## config.mk

```make
export PLATFORM = asap7
export DESIGN_NAME = dot_seq
export DESIGN_NICKNAME = d
export VERILOG_FILES = /design/src/rtl/dot_seq_pkg.sv /design/src/rtl/Adder.sv /design/src/rtl/Register.sv /design/src/rtl/dot_seq.sv
export SDC_FILE = /design/constraint.sdc
export NUM_CORES = 1
export LEC_CHECK = 0
export BUFFER_PORTS_ARGS = -buffer_cell BUFx2_ASAP7_75t_R
export CAP_MARGIN = 20
export CORE_MARGIN = 2
export CORE_UTILIZATION = 30
export CORNER = BC
export DETAILED_ROUTE_END_ITERATION = 8
export PLACE_DENSITY = 0.58
export SLEW_MARGIN = 30
export SYNTH_ARGS = -nofsm -noshare
export SYNTH_HDL_FRONTEND = slang
export SYNTH_SLANG_ARGS = --single-unit
```

## constraint.sdc

```tcl
# times in ps, capacitances in fF
create_clock -name clk -period 253 [get_ports clk]
set_input_delay 12.65 -clock clk [delete_from_list [all_inputs] [get_ports clk]]
set_output_delay 12.65 -clock clk [all_outputs]
set_load 2 [all_outputs]
```

## src/rtl/dot_seq_pkg.sv

```systemverilog
// Shared definitions for the dot-product sequencer: FSM state encoding,
// default accumulator width and the saturating pair counter helper.
package dot_seq_pkg;

   localparam int ACC_W_DEF = 20;

   typedef enum logic [1:0] {
      IDLE  = 2'd0,
      ISSUE = 2'd1,
      WAIT  = 2'd2,
      HOLD  = 2'd3
   } state_t;

   function automatic logic [7:0] sat_inc(input logic [7:0] c);
      return (c == 8'hFF) ? c : c + 8'd1;
   endfunction

endpackage

```

## src/rtl/Adder.sv

```systemverilog
// Library adder: W-bit combinational sum, carry-out discarded (wraps).
module Adder #(
   parameter int W = 8
) (
   input  logic [W-1:0] a,
   input  logic [W-1:0] b,
   output logic [W-1:0] sum
);

   assign sum = a + b;

endmodule

```

## src/rtl/Register.sv

```systemverilog
// Library register: synchronous active-low clear to zero, load on enable.
module Register #(
   parameter int W = 8
) (
   input  logic         clk,
   input  logic         reset_L,
   input  logic         en,
   input  logic [W-1:0] d,
   output logic [W-1:0] q
);

   always_ff @(posedge clk) begin
      if (!reset_L) begin
         q <= '0;
      end else if (en) begin
         q <= d;
      end
   end

endmodule

```

## src/rtl/dot_seq.sv

```systemverilog
// Dot-product sequencer: accepts one operand pair at a time, drives an external
// shift-add multiplier and accumulates the signed products until the last pair.
//
// Handshakes: a transfer on either side happens on a rising clk edge where both
// valid and ready are 1 (in_valid/in_ready, res_valid/res_ready); a valid held
// without ready keeps its payload stable.
module dot_seq
   import dot_seq_pkg::*;
#(
   parameter int ACC_W = ACC_W_DEF
) (
   input  logic             clk,
   input  logic             reset_L,
   input  logic             in_valid,
   output logic             in_ready,
   input  logic [7:0]       in_A,
   input  logic [7:0]       in_B,
   input  logic             in_last,
   output logic             mul_start,
   output logic [7:0]       mul_A,
   output logic [7:0]       mul_B,
   input  logic             mul_done,
   input  logic [15:0]      mul_out,
   output logic             res_valid,
   input  logic             res_ready,
   output logic [ACC_W-1:0] res_sum,
   output logic [7:0]       res_count,
   output state_t           dbg_state
);

   state_t           state;
   state_t           state_nx;
   logic [7:0]       op_a;
   logic [7:0]       op_b;
   logic             op_last;
   logic             first_wait;
   logic [7:0]       count;
   logic             accept;
   logic             acc_en;
   logic             acc_clr;
   logic [ACC_W-1:0] acc;
   logic [ACC_W-1:0] acc_d;
   logic [ACC_W-1:0] acc_sum;
   logic [ACC_W-1:0] prod_ext;

   assign prod_ext = ACC_W'(signed'(mul_out));
   assign acc_d    = acc_clr ? '0 : acc_sum;

   Adder #(.W(ACC_W)) u_add (
      .a   (acc),
      .b   (prod_ext),
      .sum (acc_sum)
   );

   Register #(.W(ACC_W)) u_acc (
      .clk     (clk),
      .reset_L (reset_L),
      .en      (acc_en | acc_clr),
      .d       (acc_d),
      .q       (acc)
   );

   always_comb begin
      state_nx  = state;
      in_ready  = 1'b0;
      mul_start = 1'b0;
      res_valid = 1'b0;
      accept    = 1'b0;
      acc_en    = 1'b0;
      acc_clr   = 1'b0;
      case (state)
         IDLE: begin
            in_ready = 1'b1;
            if (in_valid) begin
               accept   = 1'b1;
               state_nx = ISSUE;
            end
         end
         ISSUE: begin
            mul_start = 1'b1;
            state_nx  = WAIT;
         end
         WAIT: begin
            // The first WAIT cycle may still see done from the previous product.
            if (mul_done && !first_wait) begin
               acc_en   = 1'b1;
               state_nx = op_last ? HOLD : IDLE;
            end
         end
         HOLD: begin
            res_valid = 1'b1;
            if (res_ready) begin
               acc_clr  = 1'b1;
               state_nx = IDLE;
            end
         end
         default: state_nx = IDLE;
      endcase
   end

   always_ff @(posedge clk) begin
      if (!reset_L) begin
         state      <= IDLE;
         op_a       <= '0;
         op_b       <= '0;
         op_last    <= 1'b0;
         first_wait <= 1'b0;
         count      <= '0;
      end else begin
         state      <= state_nx;
         first_wait <= (state == ISSUE);
         if (accept) begin
            op_a    <= in_A;
            op_b    <= in_B;
            op_last <= in_last;
         end
         if (acc_clr) begin
            count <= '0;
         end else if (acc_en) begin
            count <= sat_inc(count);
         end
      end
   end

   assign mul_A     = op_a;
   assign mul_B     = op_b;
   assign res_sum   = acc;
   assign res_count = count;
   assign dbg_state = state;

endmodule
```

Word level (Yosys, flattened, before mapping)
Index checks and enable logic that the tools add are counted.
- flip-flop bits (word level): 48
- latch bits: 0
- memory bits (writable): 0
- memory bits (read-only): 0
- output and inout port bits: 49
- word-level logic and storage cells: 40
- memories kept: 0
- add/subtract/negate cells: 2
- multipliers: 0
- div/mod/pow operators: 0
- magnitude comparators: 0
- eq/ne operators: 7
- shifts and indexed selects: 0
- mux-type cells: 15
- bitwise logic cells: 3
- reduce and logical (&&, ||, !) cells: 6
- operator list (operator ; number):
    adder 20 bit ; 1
    two-way mux 20 bit ; 1
    two-way mux 1 bit ; 9
    adder 8 x 1 -> 8 bit, second input constant ; 1
    equality test 8 bit, second input constant ; 1
    two-way mux 2 bit ; 4
    case mux 2 bit (4 select lines) ; 1
    inequality test 2 bit, second input constant ; 3
    equality test 2 bit, second input constant ; 2
    AND reduction 3 bit ; 1
    equality test 2 x 1 -> 1 bit, second input constant ; 1
    logical NOT 2 bit ; 1
    NOT 1 bit ; 2
    AND reduction 2 bit ; 1
    OR reduction 2 bit ; 1
    logical AND 1 bit ; 1
    logical NOT 1 bit ; 1
    bitwise OR 1 bit ; 1

Logic depth before layout (Yosys ltp)
Gate-level depths: netlist of run 1.
- depth after elaboration: 5
- mapped depth: 12
- gate-level depth less buffers: 12

Cells and area by module
Synthesis of run 1 repeated with hierarchy kept, for this count alone.
- cells, all modules: 410
- area total of the unflattened synthesis: 49.353 µm²
- modules (own cells, without submodules) (module ; instances ; cells each ; area an instance (µm²) ; seq. area each (µm²)):
    dot_seq ; 1 ; 167 ; 20.091 ; 8.165
    Adder ; 1 ; 137 ; 16.286 ; 0.000
    Register ; 1 ; 106 ; 12.976 ; 5.832

Worst setup path before layout of run 1
No wires, ideal clock.
- path kind: register -> register
- start: reg u_acc.q[0]
- end: reg u_acc.q[16]
- library setup time: 14.5 ps
- arrival: 259.4 ps
- slack: -21.0 ps
- stages on the path, launching flop included: 13
- path buffers: 0
- period minus slack after synthesis: 274.0 ps
- cells stage by stage: DFFHQNx1 INVx2 AND2x2 FAx1 INVx1 MAJx2 AOI211x1 OA31x2 OA211x2 OA21x2 XNOR2x2 OR3x1 OAI21x1
- cells in the longest elaborated chain, start to end: 2
- ends and longest elaborated chain (element ; RTL line ; text):
    start: declaration ; Register.sv:9 ; output logic [W-1:0] q
    start signal: assignment ; Register.sv:14 ; q <= '0;
    start signal: assignment ; Register.sv:16 ; q <= d;
    adder 20 bit ; Adder.sv:10 ; assign sum = a + b;
    two-way mux 20 bit ; dot_seq.sv:47 ; assign acc_d = acc_clr ? '0 : acc_sum;
Every way passes these cells.
A chain may end at the register's enable or synchronous reset.

Worst setup path in the final report of run 1
Ends and elaborated chain as after synthesis.

==> flow_summary_export.csv, run 1 <==
group,metric,value,unit
die,start_util,30.9,%
final_layout,layout_common_cells,"BUFx2 (125), INVx1 (58), DFFHQNx1 (48), AO21x1 (39), BUFx3 (30)",
worst_setup_path,arrival,306,ps
final_layout,n_antenna_cell,0,
sta,rsz0062_at_grt,"true",
final_layout,seqCellArea,14.0,µm²
power_and_ir_drop,vdd_drop_max,2.76,mV
logic_synthesis,ys_ff_latch,48,
place,dp_slack,-23.0,ps
detailed_routing,avgViaCountPerCell,6.36,
flow_run,maxCapViolations,0,
run_status,violations,"setup timing",
logic_synthesis,syn_nets,442,
die,fp.dieH,16.7,µm
sta,fin_ws,-16.3,ps
final_layout,syn_to_final_growth,30.1,%
worst_setup_path,ff2ff_path_depth,12,
detailed_routing,drt_wl_total,1220,µm
logic_synthesis,netlist_area,48.4,µm²
cts,clock_latency,45,ps
grt,grt_pass1_wl,1920,µm
place,placed_cell_area,58.3,µm²
detailed_routing,drt_iter0_markers,118,
logic_synthesis,synthSimpleGateAreaFrac,21.3,%
logic_synthesis,yosysSeqAreaShare,28.9,%
logic_synthesis,synth_warnings,1,
worst_setup_path,path_max_fanout,3,
sta,maxSlewViolCount,0,
worst_setup_path,start_kind,"register",
detailed_routing,drtPass1Iterations,3,
worst_setup_path,cp_data_required_time,290,ps
die,die_w,16.7,µm
cts,clock-root-buffer,"BUFx4",
detailed_routing,num_vias,4104,
cts,cts_tree,"built",
cts,path_clk_slew,23,ps
grt,grt_overflow,0,
logic_synthesis,synth_xor_area_share,9.67,%
die,design.die.area,279,µm²
worst_hold_path,hp-class,"in2reg",
logic_synthesis,synth_top_area_share,28.9,%
place,place_congestion,0.545,
sta,setup_viol,4,
sta,maxClockFrequency,3710,MHz
cts,clk_path_buf_depth,2,
logic_synthesis,post_synth_inst_count,403,
worst_setup_path,cp-end-kind,"register",
die,coreArea,157,µm²
place,port_buffers,86,
final_layout,final_nets,591,
grt,grt_pass1_vias,3822,
detailed_routing,drt-wirelength-per-cell,1.90,µm
worst_hold_path,whs_endpoint,"u_acc.q[13]",
worst_setup_path,r2r_end,"u_acc.q[16]",
grt,grt_max_degree,32,
logic_synthesis,synth_compound_area_share,29.3,%
final_layout,nFillCells,774,
detailed_routing,ant_nets,0,
cts,h-tree-depth,2,
grt,grtUsageTotal,5.27,%
worst_hold_path,whs_path_depth,4,
logic_synthesis,yosys-top-cells-area,"DFFHQNx1 (29%), XNOR2x2 (7.6%), AO21x1 (7.0%)",
sta,tightestPinTransition,101,ps
logic_synthesis,synth_fa_ha_area_share,2.59,%
worst_setup_path,startpoint,"u_acc.q[0]",
final_layout,mostFrequentLayoutCell,"BUFx2",
sta,hold_violations,0,
die,ioPinCount,87,
sta,post-route-period-util,106,%
run_status,status,"finished, violations left",
sta,period_minus_slack,269,ps
logic_synthesis,synth_largest_area_cell,"DFFHQNx1",
logic_synthesis,synth_comb_area_leader,"compound AO/OA/AOI/OAI gates",
power_and_ir_drop,p_leak,42.7,nW
detailed_routing,drc,0,
place,place.detailed.hpwl,954,µm
final_layout,drive_above_1_share,52.6,%
worst_setup_path,critPathKind,"reg2reg",
worst_hold_path,min_from,"mul_out[13]",
worst_setup_path,timing.rr.start,"u_acc.q[0]",
power_and_ir_drop,power,0.761,mW
die,row_count,46,
final_layout,final_area,63.0,µm²
sta,skew,2.82,ps
worst_setup_path,r2r_setup_slack,-16,ps
power_and_ir_drop,p_per_area,12100,nW/µm²
cts,numCtsBuffers,5,
logic_synthesis,synth_cell_types,41,
logic_synthesis,avgSynthCellArea,0.120,µm²
final_layout,multiInputGateArea,30.5,µm²
sta,slew_headroom,68.4,%
cts,cts_sinks,48,
-- power by group --
part / switching (mW) / internal, mW
Clock: 0.110 / 0.0562
Sequential: 0.0130 / 0.312
Combinational: 0.128 / 0.142
-- registers in the layout (all words and copies together) (netlist names) --
name        cells
dbg_state       2
first_wait      1
mul_A           8
mul_B           8
op_last         1
res_count       8
u_acc.q        20
-- layer usage --
layer	vias up	routed length [µm]	global-route usage, %
M1	1668	-	-
M2	2193	466	10.7
M3	203	559	10.1
M4	40	163	3.76
M5	0	35	1.24
M6	0	0	0
M7	-	0	0
-- worst max path at each step --
stage	to	slack, ps	cells past startpoint
2_1_floorplan	u_acc.q[16]	-15	12
3_3_place_gp	u_acc.q[16]	-19	12
3_5_place_dp	u_acc.q[16]	-23	12
4_1_cts	u_acc.q[16]	-17	12
5_1_grt	u_acc.q[16]	-25	12
6_report	u_acc.q[16]	-16	12
-- final cells by class --
cell class	count	area share (%)
Multi-Input combinational cell	278	48.4
Sequential cell	48	22.2
Timing Repair Buffer	157	19.1
Inverter	62	4.44
Tap cell	92	4.26
Clock buffer	5	0.810
Clock inverter	3	0.741
-- kinds of logic (layout without fill, tap and decap cells) --
group                      count (synthesis)  after routing
DFF                                       48             48
xor gates and xnor gates                  29             29
AOI/OAI and AO/OA                        125            125
and+or+nand+nor                          115            115
buffers and inverters                     77            227
adders and majority gates                  9              9
-- through the flow --
| stage | setup TNS [ps] | hold WS [ps] | util [%] | cells |
|---|---|---|---|---|
| 2_1_floorplan | -34.8 | 17.4 | - | 403 |
| 3_3_place_gp | -42.4 | 34.8 | 37.2 | 589 |
| 3_5_place_dp | -59.2 | 35.1 | 37.2 | 589 |
| 4_1_cts | -46.2 | 1.68 | 39.8 | 640 |
| 5_1_grt | -117 | 5.08 | 40.1 | 645 |
| 6_report | -53.9 | 5.85 | 40.1 | 645 |
-- Yosys cell counts --
cell type,instances
AOI211x1,3
AND4x2,1
AND5x1,1
OR2x2,5
OA22x2,1
DFFHQNx1,48
NAND2x1,24
AO31x2,1
XOR2x2,4
AO32x1,4
INVx1,58
OA31x2,1
NAND3x1,1
OA211x2,29
NOR2x1,12
MAJx2,8
AND4x1,2
FAx1,1
INVx2,3
OA21x2,14
OR5x1,1
AO21x2,1
AO222x2,2
AO22x1,3
INVx4,1
NOR3x1,1
OAI21x1,13
AND2x2,30
AND3x1,22
XNOR2x2,23
AO211x2,2
AOI221x1,1
OAI22x1,1
BUFx6f,1
OR4x1,1
BUFx2,14
OR3x1,14
AO21x1,39
AOI21x1,9
AO221x1,1
XNOR2x1,2
-- worst max-delay path: stages, from the launching register on --
cell and delay (ps):
DFFHQNx1 44, INVx2 10, AND2x4 16, FAx1 19, INVx1 9, MAJx2 21, AOI211x1 23, OA31x2 27
OA211x2 21, OA21x2 16, XNOR2x2 25, OR3x1 22, OAI21x1 6
-- what timing repair did --
action / in CTS / in global routing
setup endpoints to repair: 6 / 8
resized for setup: 0 / 1
setup buffers: 4 / 5
hold endpoints to repair: 20 / 0
hold buffers: 39 / 0
pin swaps: 9 / 22
(Power assumes the default switching activity.)
==> run 2, diff against run 1 <==
- PLACE_DENSITY: 0.58 -> 0.56
- clock period: 253 -> 340 ps (I/O delays scaled with it)
==> run 2 against run 1 <==
The run now ends clean. Sequential cell count did not move. Maximum frequency is 5.2% lower. Sequential share of layout area grew 1.5 points. Via count decreased by 6.3%. Sequential power fell by 25%. Critical path type unchanged. Critical endpoint unchanged. Highest routed layer unchanged.
==> flow_summary_export.csv, run 2 (synthesis results as in run 1) <==
group,metric,value,unit
cts,cts_sinks,48,
worst_setup_path,startpoint,"u_acc.q[0]",
worst_setup_path,arrival,317,ps
worst_setup_path,timing.rr.start,"u_acc.q[0]",
grt,grt_pass1_wl,1870,µm
sta,maxClockFrequency,3520,MHz
detailed_routing,drt_wl_total,1200,µm
detailed_routing,wl_m2,476,µm
final_layout,final_nets,546,
place,placed_cell_area,56.2,µm²
final_layout,drive_above_1_share,48.4,%
cts,cts_tree,"built",
sta,hold_violations,0,
detailed_routing,drtPass1Iterations,2,
die,row_count,46,
detailed_routing,num_vias,3847,
cts,path_clk_slew,22,ps
grt,grt_pass1_vias,3733,
final_layout,mostFrequentLayoutCell,"BUFx2",
worst_setup_path,critPathKind,"reg2reg",
cts,clock-root-buffer,"BUFx4",
worst_setup_path,start_kind,"register",
die,start_util,30.9,%
power_and_ir_drop,p_leak,38.4,nW
sta,post-route-period-util,83.6,%
final_layout,final_area,58.9,µm²
final_layout,regMostFlops,"u_acc.q",
detailed_routing,drt-wirelength-per-cell,2.00,µm
grt,grtUsageTotal,5.11,%
die,ioPinCount,87,
grt,grt_overflow,0,
worst_setup_path,r2r_end,"u_acc.q[16]",
worst_setup_path,cp-endpoint,"u_acc.q[16]",
worst_setup_path,ff2ff_path_depth,12,
sta,skew,2.98,ps
worst_setup_path,path_max_fanout,4,
power_and_ir_drop,p_per_area,9370,nW/µm²
sta,setup_viol,0,
final_layout,syn_to_final_growth,21.7,%
worst_hold_path,min_from,"in_B[7]",
cts,clock_latency,45,ps
final_layout,largest_reg_flops,20,
sta,setup-tns-final,0,ps
die,coreArea,157,µm²
sta,period_minus_slack,284,ps
sta,maxSlewViolCount,0,
worst_hold_path,hp-class,"in2reg",
detailed_routing,m3_length,533,µm
die,die_w,16.7,µm
die,fp.dieH,16.7,µm
final_layout,layout_common_cells,"BUFx2 (112), INVx1 (58), DFFHQNx1 (48), AO21x1 (39), AND2x2 (30)",
cts,ctsHoldBuffers,19,
cts,h-tree-depth,2,
place,place.detailed.hpwl,936,µm
grt,grt_max_degree,33,
die,design.die.area,279,µm²
worst_setup_path,cp_data_required_time,373,ps
cts,numCtsBuffers,5,
worst_setup_path,r2r_setup_slack,56,ps
detailed_routing,drc,0,
power_and_ir_drop,power,0.552,mW
detailed_routing,ant_nets,0,
worst_setup_path,cp-end-kind,"register",
flow_run,maxCapViolations,0,
run_status,status,"complete, no violations",
detailed_routing,avgViaCountPerCell,6.41,
sta,rsz0062_at_grt,"false",
detailed_routing,drt_iter0_markers,60,
cts,clk_path_buf_depth,2,
place,port_buffers,86,
final_layout,n_antenna_cell,0,
power_and_ir_drop,vdd_drop_max,2.33,mV
cts,cts_setup_buffers,0,
place,place_congestion,0.545,
cts,cts_resized,0,
sta,slew_headroom,67.6,%
sta,tightestPinTransition,104,ps
detailed_routing,m4_length,148,µm
[run 2: area by class of cell]
cell class                      instances  area [µm²]
Inverter                               62        2.80
Timing Repair Buffer                  112        8.16
Fill cell                             777        98.0
Clock buffer                            6       0.627
Tap cell                               92        2.68
Sequential cell                        48        14.0
Clock inverter                          2       0.175
Multi-Input combinational cell        278        30.5
[run 2: layer usage]
layer / GRT usage [%] / up-vias / part of all wire, %
M6: 0 / 0 / 0
M4: 3.50 / 49 / 12
M3: 9.52 / 172 / 44
M2: 10.5 / 2048 / 40
M1: - / 1578 / -
M7: 0 / - / 0
M5: 1.45 / 0 / 3.4
[run 2: worst min path at each step]
stage	endpoint	slack [ps]	depth (start not counted)
after detailed placement	u_acc.q[19]	35	1
after global routing	mul_B[7]	0.1	3
after floorplan	dbg_state[0]	22	2
final	mul_B[7]	2	3
after global placement	u_acc.q[19]	35	1
after CTS	mul_A[0]	0.04	3
[run 2: where the power goes]
part	internal [mW]	total (mW)	switching [mW]	leakage [nW]
sequential	0.232	0.243	0.0105	7.83
clock	0.0467	0.124	0.0776	0.598
combinational	0.0939	0.185	0.0911	30.0
[run 2: worst max-delay path, stage by stage (launching register included)]
cell	delay [ps]
DFFHQNx1	44
INVx2	10
AND2x2	18
FAx1	20
INVx1	12
MAJx2	25
AOI211x1	21
OA31x2	28
OA211x2	22
OA21x2	17
XNOR2x2	26
OR3x1	23
OAI21x1	6
[run 2: through the flow]
stage / hold WS (ps) / std cells / setup WS [ps] / utilization [%]
finish: 2.01 / 600 / 55.9 / 37.5
floorplan: 21.7 / 403 / 66.0 / -
detailed placement: 35.2 / 566 / 60.8 / 35.8
global route: 0.141 / 600 / 44.8 / 37.5
global placement: 34.8 / 566 / 63.7 / 35.8
CTS: 0.0398 / 593 / 56.3 / 37.2
==> run 3, diff against run 2 <==
- ABC_AREA: unset -> 1
- PLACE_DENSITY: 0.56 -> 0.57
- clock period: 340 -> 230 ps (I/O delays scaled with it)
==> run 3 against run 2 <==
Via count grew 3.5%. Sequential share of layout area shrank 1.0 points. Clock skew grew 1.4 ps. Largest power group is now combinational logic.
==> flow_summary_export.csv, run 3 <==
group,metric,value,unit
run_status,status,"complete, no violations",
logic_synthesis,yosysMostFrequentCell,"INVx1",
place,placed_cell_area,60.1,µm²
logic_synthesis,synth_warnings,1,
logic_synthesis,post_synth_inst_count,463,
worst_hold_path,min_from,"in_B[4]",
worst_setup_path,r2r_setup_slack,9,ps
cts,path_clk_slew,25,ps
die,coreArea,169,µm²
final_layout,syn_to_final_growth,18.8,%
final_layout,final_nets,594,
worst_setup_path,cp_slowest_cell,"DFFHQNx1",
sta,maxSlewViolCount,0,
detailed_routing,drt_iter0_markers,65,
final_layout,regMostFlops,"u_acc.q",
die,fp.dieH,17.1,µm
worst_setup_path,cp-end-kind,"register",
final_layout,seqCellArea,14.0,µm²
final_layout,layout_common_cells,"INVx1 (92), BUFx2 (91), NAND2x1 (61), DFFHQNx1 (48), AOI21x1 (43)",
place,place.detailed.hpwl,1030,µm
detailed_routing,num_vias,3983,
worst_hold_path,hp-class,"in2reg",
detailed_routing,drtPass1Iterations,4,
final_layout,mostFrequentLayoutCell,"INVx1",
worst_setup_path,cpMostUsedCell,"OAI21x1",
worst_setup_path,startpoint,"u_acc.q[0]",
grt,grtUsageTotal,5.16,%
logic_synthesis,ys_ff_latch,48,
worst_setup_path,ff2ff_path_depth,11,
final_layout,n_antenna_cell,0,
worst_hold_path,whs_endpoint,"mul_B[4]",
final_layout,largest_reg_flops,20,
cts,h-tree-depth,2,
power_and_ir_drop,p_leak,40.1,nW
logic_synthesis,avgSynthCellArea,0.112,µm²
cts,numCtsBuffers,5,
sta,post-route-period-util,96.0,%
worst_setup_path,path_cells,"NOR2x1 > FAx1 > BUFx3 > NOR2x1 > OAI21x1 > OAI21x1 > NAND2x1 > OAI21x1 > AOI21x1 > NAND2x1 > AOI21x1",
sta,slew_headroom,67.2,%
worst_setup_path,start_kind,"register",
worst_setup_path,critPathKind,"reg2reg",
cts,clk_path_buf_depth,2,
worst_setup_path,arrival,255,ps
place,port_buffers,86,
worst_setup_path,cp_data_required_time,264,ps
place,place_congestion,0.549,
logic_synthesis,synth_largest_area_cell,"DFFHQNx1",
detailed_routing,drt_wl_total,1260,µm
cts,clock-root-buffer,"BUFx4",
worst_setup_path,path_max_fanout,4,
worst_hold_path,whs_path_depth,3,
power_and_ir_drop,power,1.09,mW
sta,hold_violations,0,
die,row_count,48,
cts,cts_sinks,48,
final_layout,nFillCells,865,
grt,grt_pass1_vias,3932,
worst_setup_path,timing.rr.start,"u_acc.q[0]",
logic_synthesis,yosysSeqAreaShare,27.0,%
power_and_ir_drop,p_per_area,17800,nW/µm²
worst_setup_path,r2r_end,"u_acc.q[16]",
sta,maxClockFrequency,4530,MHz
detailed_routing,avgViaCountPerCell,6.11,
final_layout,multiInputGateArea,31.8,µm²
logic_synthesis,synth_common_cells,"INVx1 (92), NAND2x1 (61), DFFHQNx1 (48)",
logic_synthesis,ys.flop_type,"DFFHQNx1",
grt,grt_pass1_wl,1980,µm
sta,tightestPinTransition,105,ps
die,ioPinCount,87,
final_layout,final_area,61.5,µm²
logic_synthesis,synth_top_area_share,27.0,%
logic_synthesis,async_reset_ff_share,0,%
flow_run,maxCapViolations,0,
detailed_routing,ant_nets,0,
cts,cts_tree,"built",
sta,setup_viol,0,
sta,rsz0062_at_grt,"true",
detailed_routing,drc,0,
die,die_w,17.1,µm
logic_synthesis,netlist_area,51.8,µm²
die,design.die.area,294,µm²
die,start_util,30.6,%
cts,clock_latency,47,ps
power_and_ir_drop,vdd_drop_max,4.12,mV
detailed_routing,drt-wirelength-per-cell,1.93,µm
logic_synthesis,synth_cell_types,33,
sta,skew,4.42,ps
sta,period_minus_slack,221,ps
final_layout,drive_above_1_share,34.2,%
cts,cts_resized,0,
grt,grt_max_degree,26,
worst_setup_path,slowest_delay,44,ps
logic_synthesis,yosys-top-cells-area,"DFFHQNx1 (27%), NAND2x1 (10%), AOI21x1 (9.7%)",
logic_synthesis,syn_nets,502,
grt,grt_overflow,0,
[run 3: cell count changes after synthesis, sizes merged, moves of 14 or more]
| cell | before | now |
|---|---|---|
| AO21 | 40 | 16 |
| AOI21 | 9 | 43 |
| INV | 62 | 103 |
| NAND2 | 24 | 64 |
| NOR2 | 12 | 33 |
| OAI21 | 13 | 33 |
| OR3 | 14 | 0 |
| OR4 | 1 | 17 |
| XNOR2 | 25 | 7 |
[run 3: kinds of logic (layout without fill, tap and decap cells)]
family,Yosys count,after routing,synth area share (%)
AO/OA/AOI/OAI,127,127,27.9
XOR/XNOR,18,18,5.66
adder cells (fa/ha/maj),3,3,0.901
buffers and inverters,117,210,11.5
flip-flops,48,48,27.0
AND/OR/NAND/NOR,150,150,27.0
[run 3: how the worst max path moves through the flow]
stage / to / slack, ps / cells past startpoint
after global routing: u_acc.q[16] / -1 / 11
after detailed placement: u_acc.q[14] / 7 / 12
after floorplan: u_acc.q[14] / 2 / 12
after CTS: u_acc.q[14] / 3 / 12
final: u_acc.q[16] / 9 / 11
after global placement: u_acc.q[14] / 14 / 12
[run 3: metal layers]
layer	wire (µm)	GRT usage (%)	vias to the layer above
M1	-	-	1657
M2	487	10.5	2097
M3	551	9.49	190
M4	180	4.12	37
M5	40	1.27	2
M6	0	0	0
M7	0	0	-
[run 3: layout make-up]
class                      count  area share [%]
timing repair buffer          99            11.9
clock buffer                   6            1.02
inverter                     103            7.61
multi-input combinational    298            51.7
clock inverter                 2           0.379
sequential                    48            22.8
tap                           96            4.55
[run 3: worst max-delay path, delay by kind of cell, from the launching register on]
kind	cells	cell delay, ps
AOI/OAI and AO/OA	5	65
and+or+nand+nor	4	54
DFF	1	44
adders and majority gates	1	24
buffers and inverters	1	20
[run 3: report_power, final]
group | switching, mW | total, mW | internal, mW | leakage [nW]
Combinational | 0.280 | 0.480 | 0.201 | 31.6
Sequential | 0.0267 | 0.416 | 0.390 | 7.84
Clock | 0.124 | 0.196 | 0.0718 | 0.663
Total | 0.431 | 1.09 | 0.662 | 40.1
[run 3: timing repair]
action / CTS / global route
hold buffers: 2 / 3
setup endpoints to repair: 0 / 2
hold endpoints to repair: 2 / 3
setup buffers: 0 / 2
[run 3: per-stage QoR]
stage | worst slack [ps] | hold WS [ps] | setup TNS [ps] | instances | utilization, %
after global placement | 14.0 | 40.2 | 0 | 637 | 35.5
after floorplan | 1.75 | 25.4 | 0 | 463 | -
after CTS | 3.24 | 0.386 | 0 | 647 | 36.1
final | 9.09 | 2.16 | 0 | 652 | 36.3
after detailed placement | 7.15 | 41.0 | 0 | 637 | 35.5
after global routing | -1.13 | 0.0658 | -1.13 | 652 | 36.3
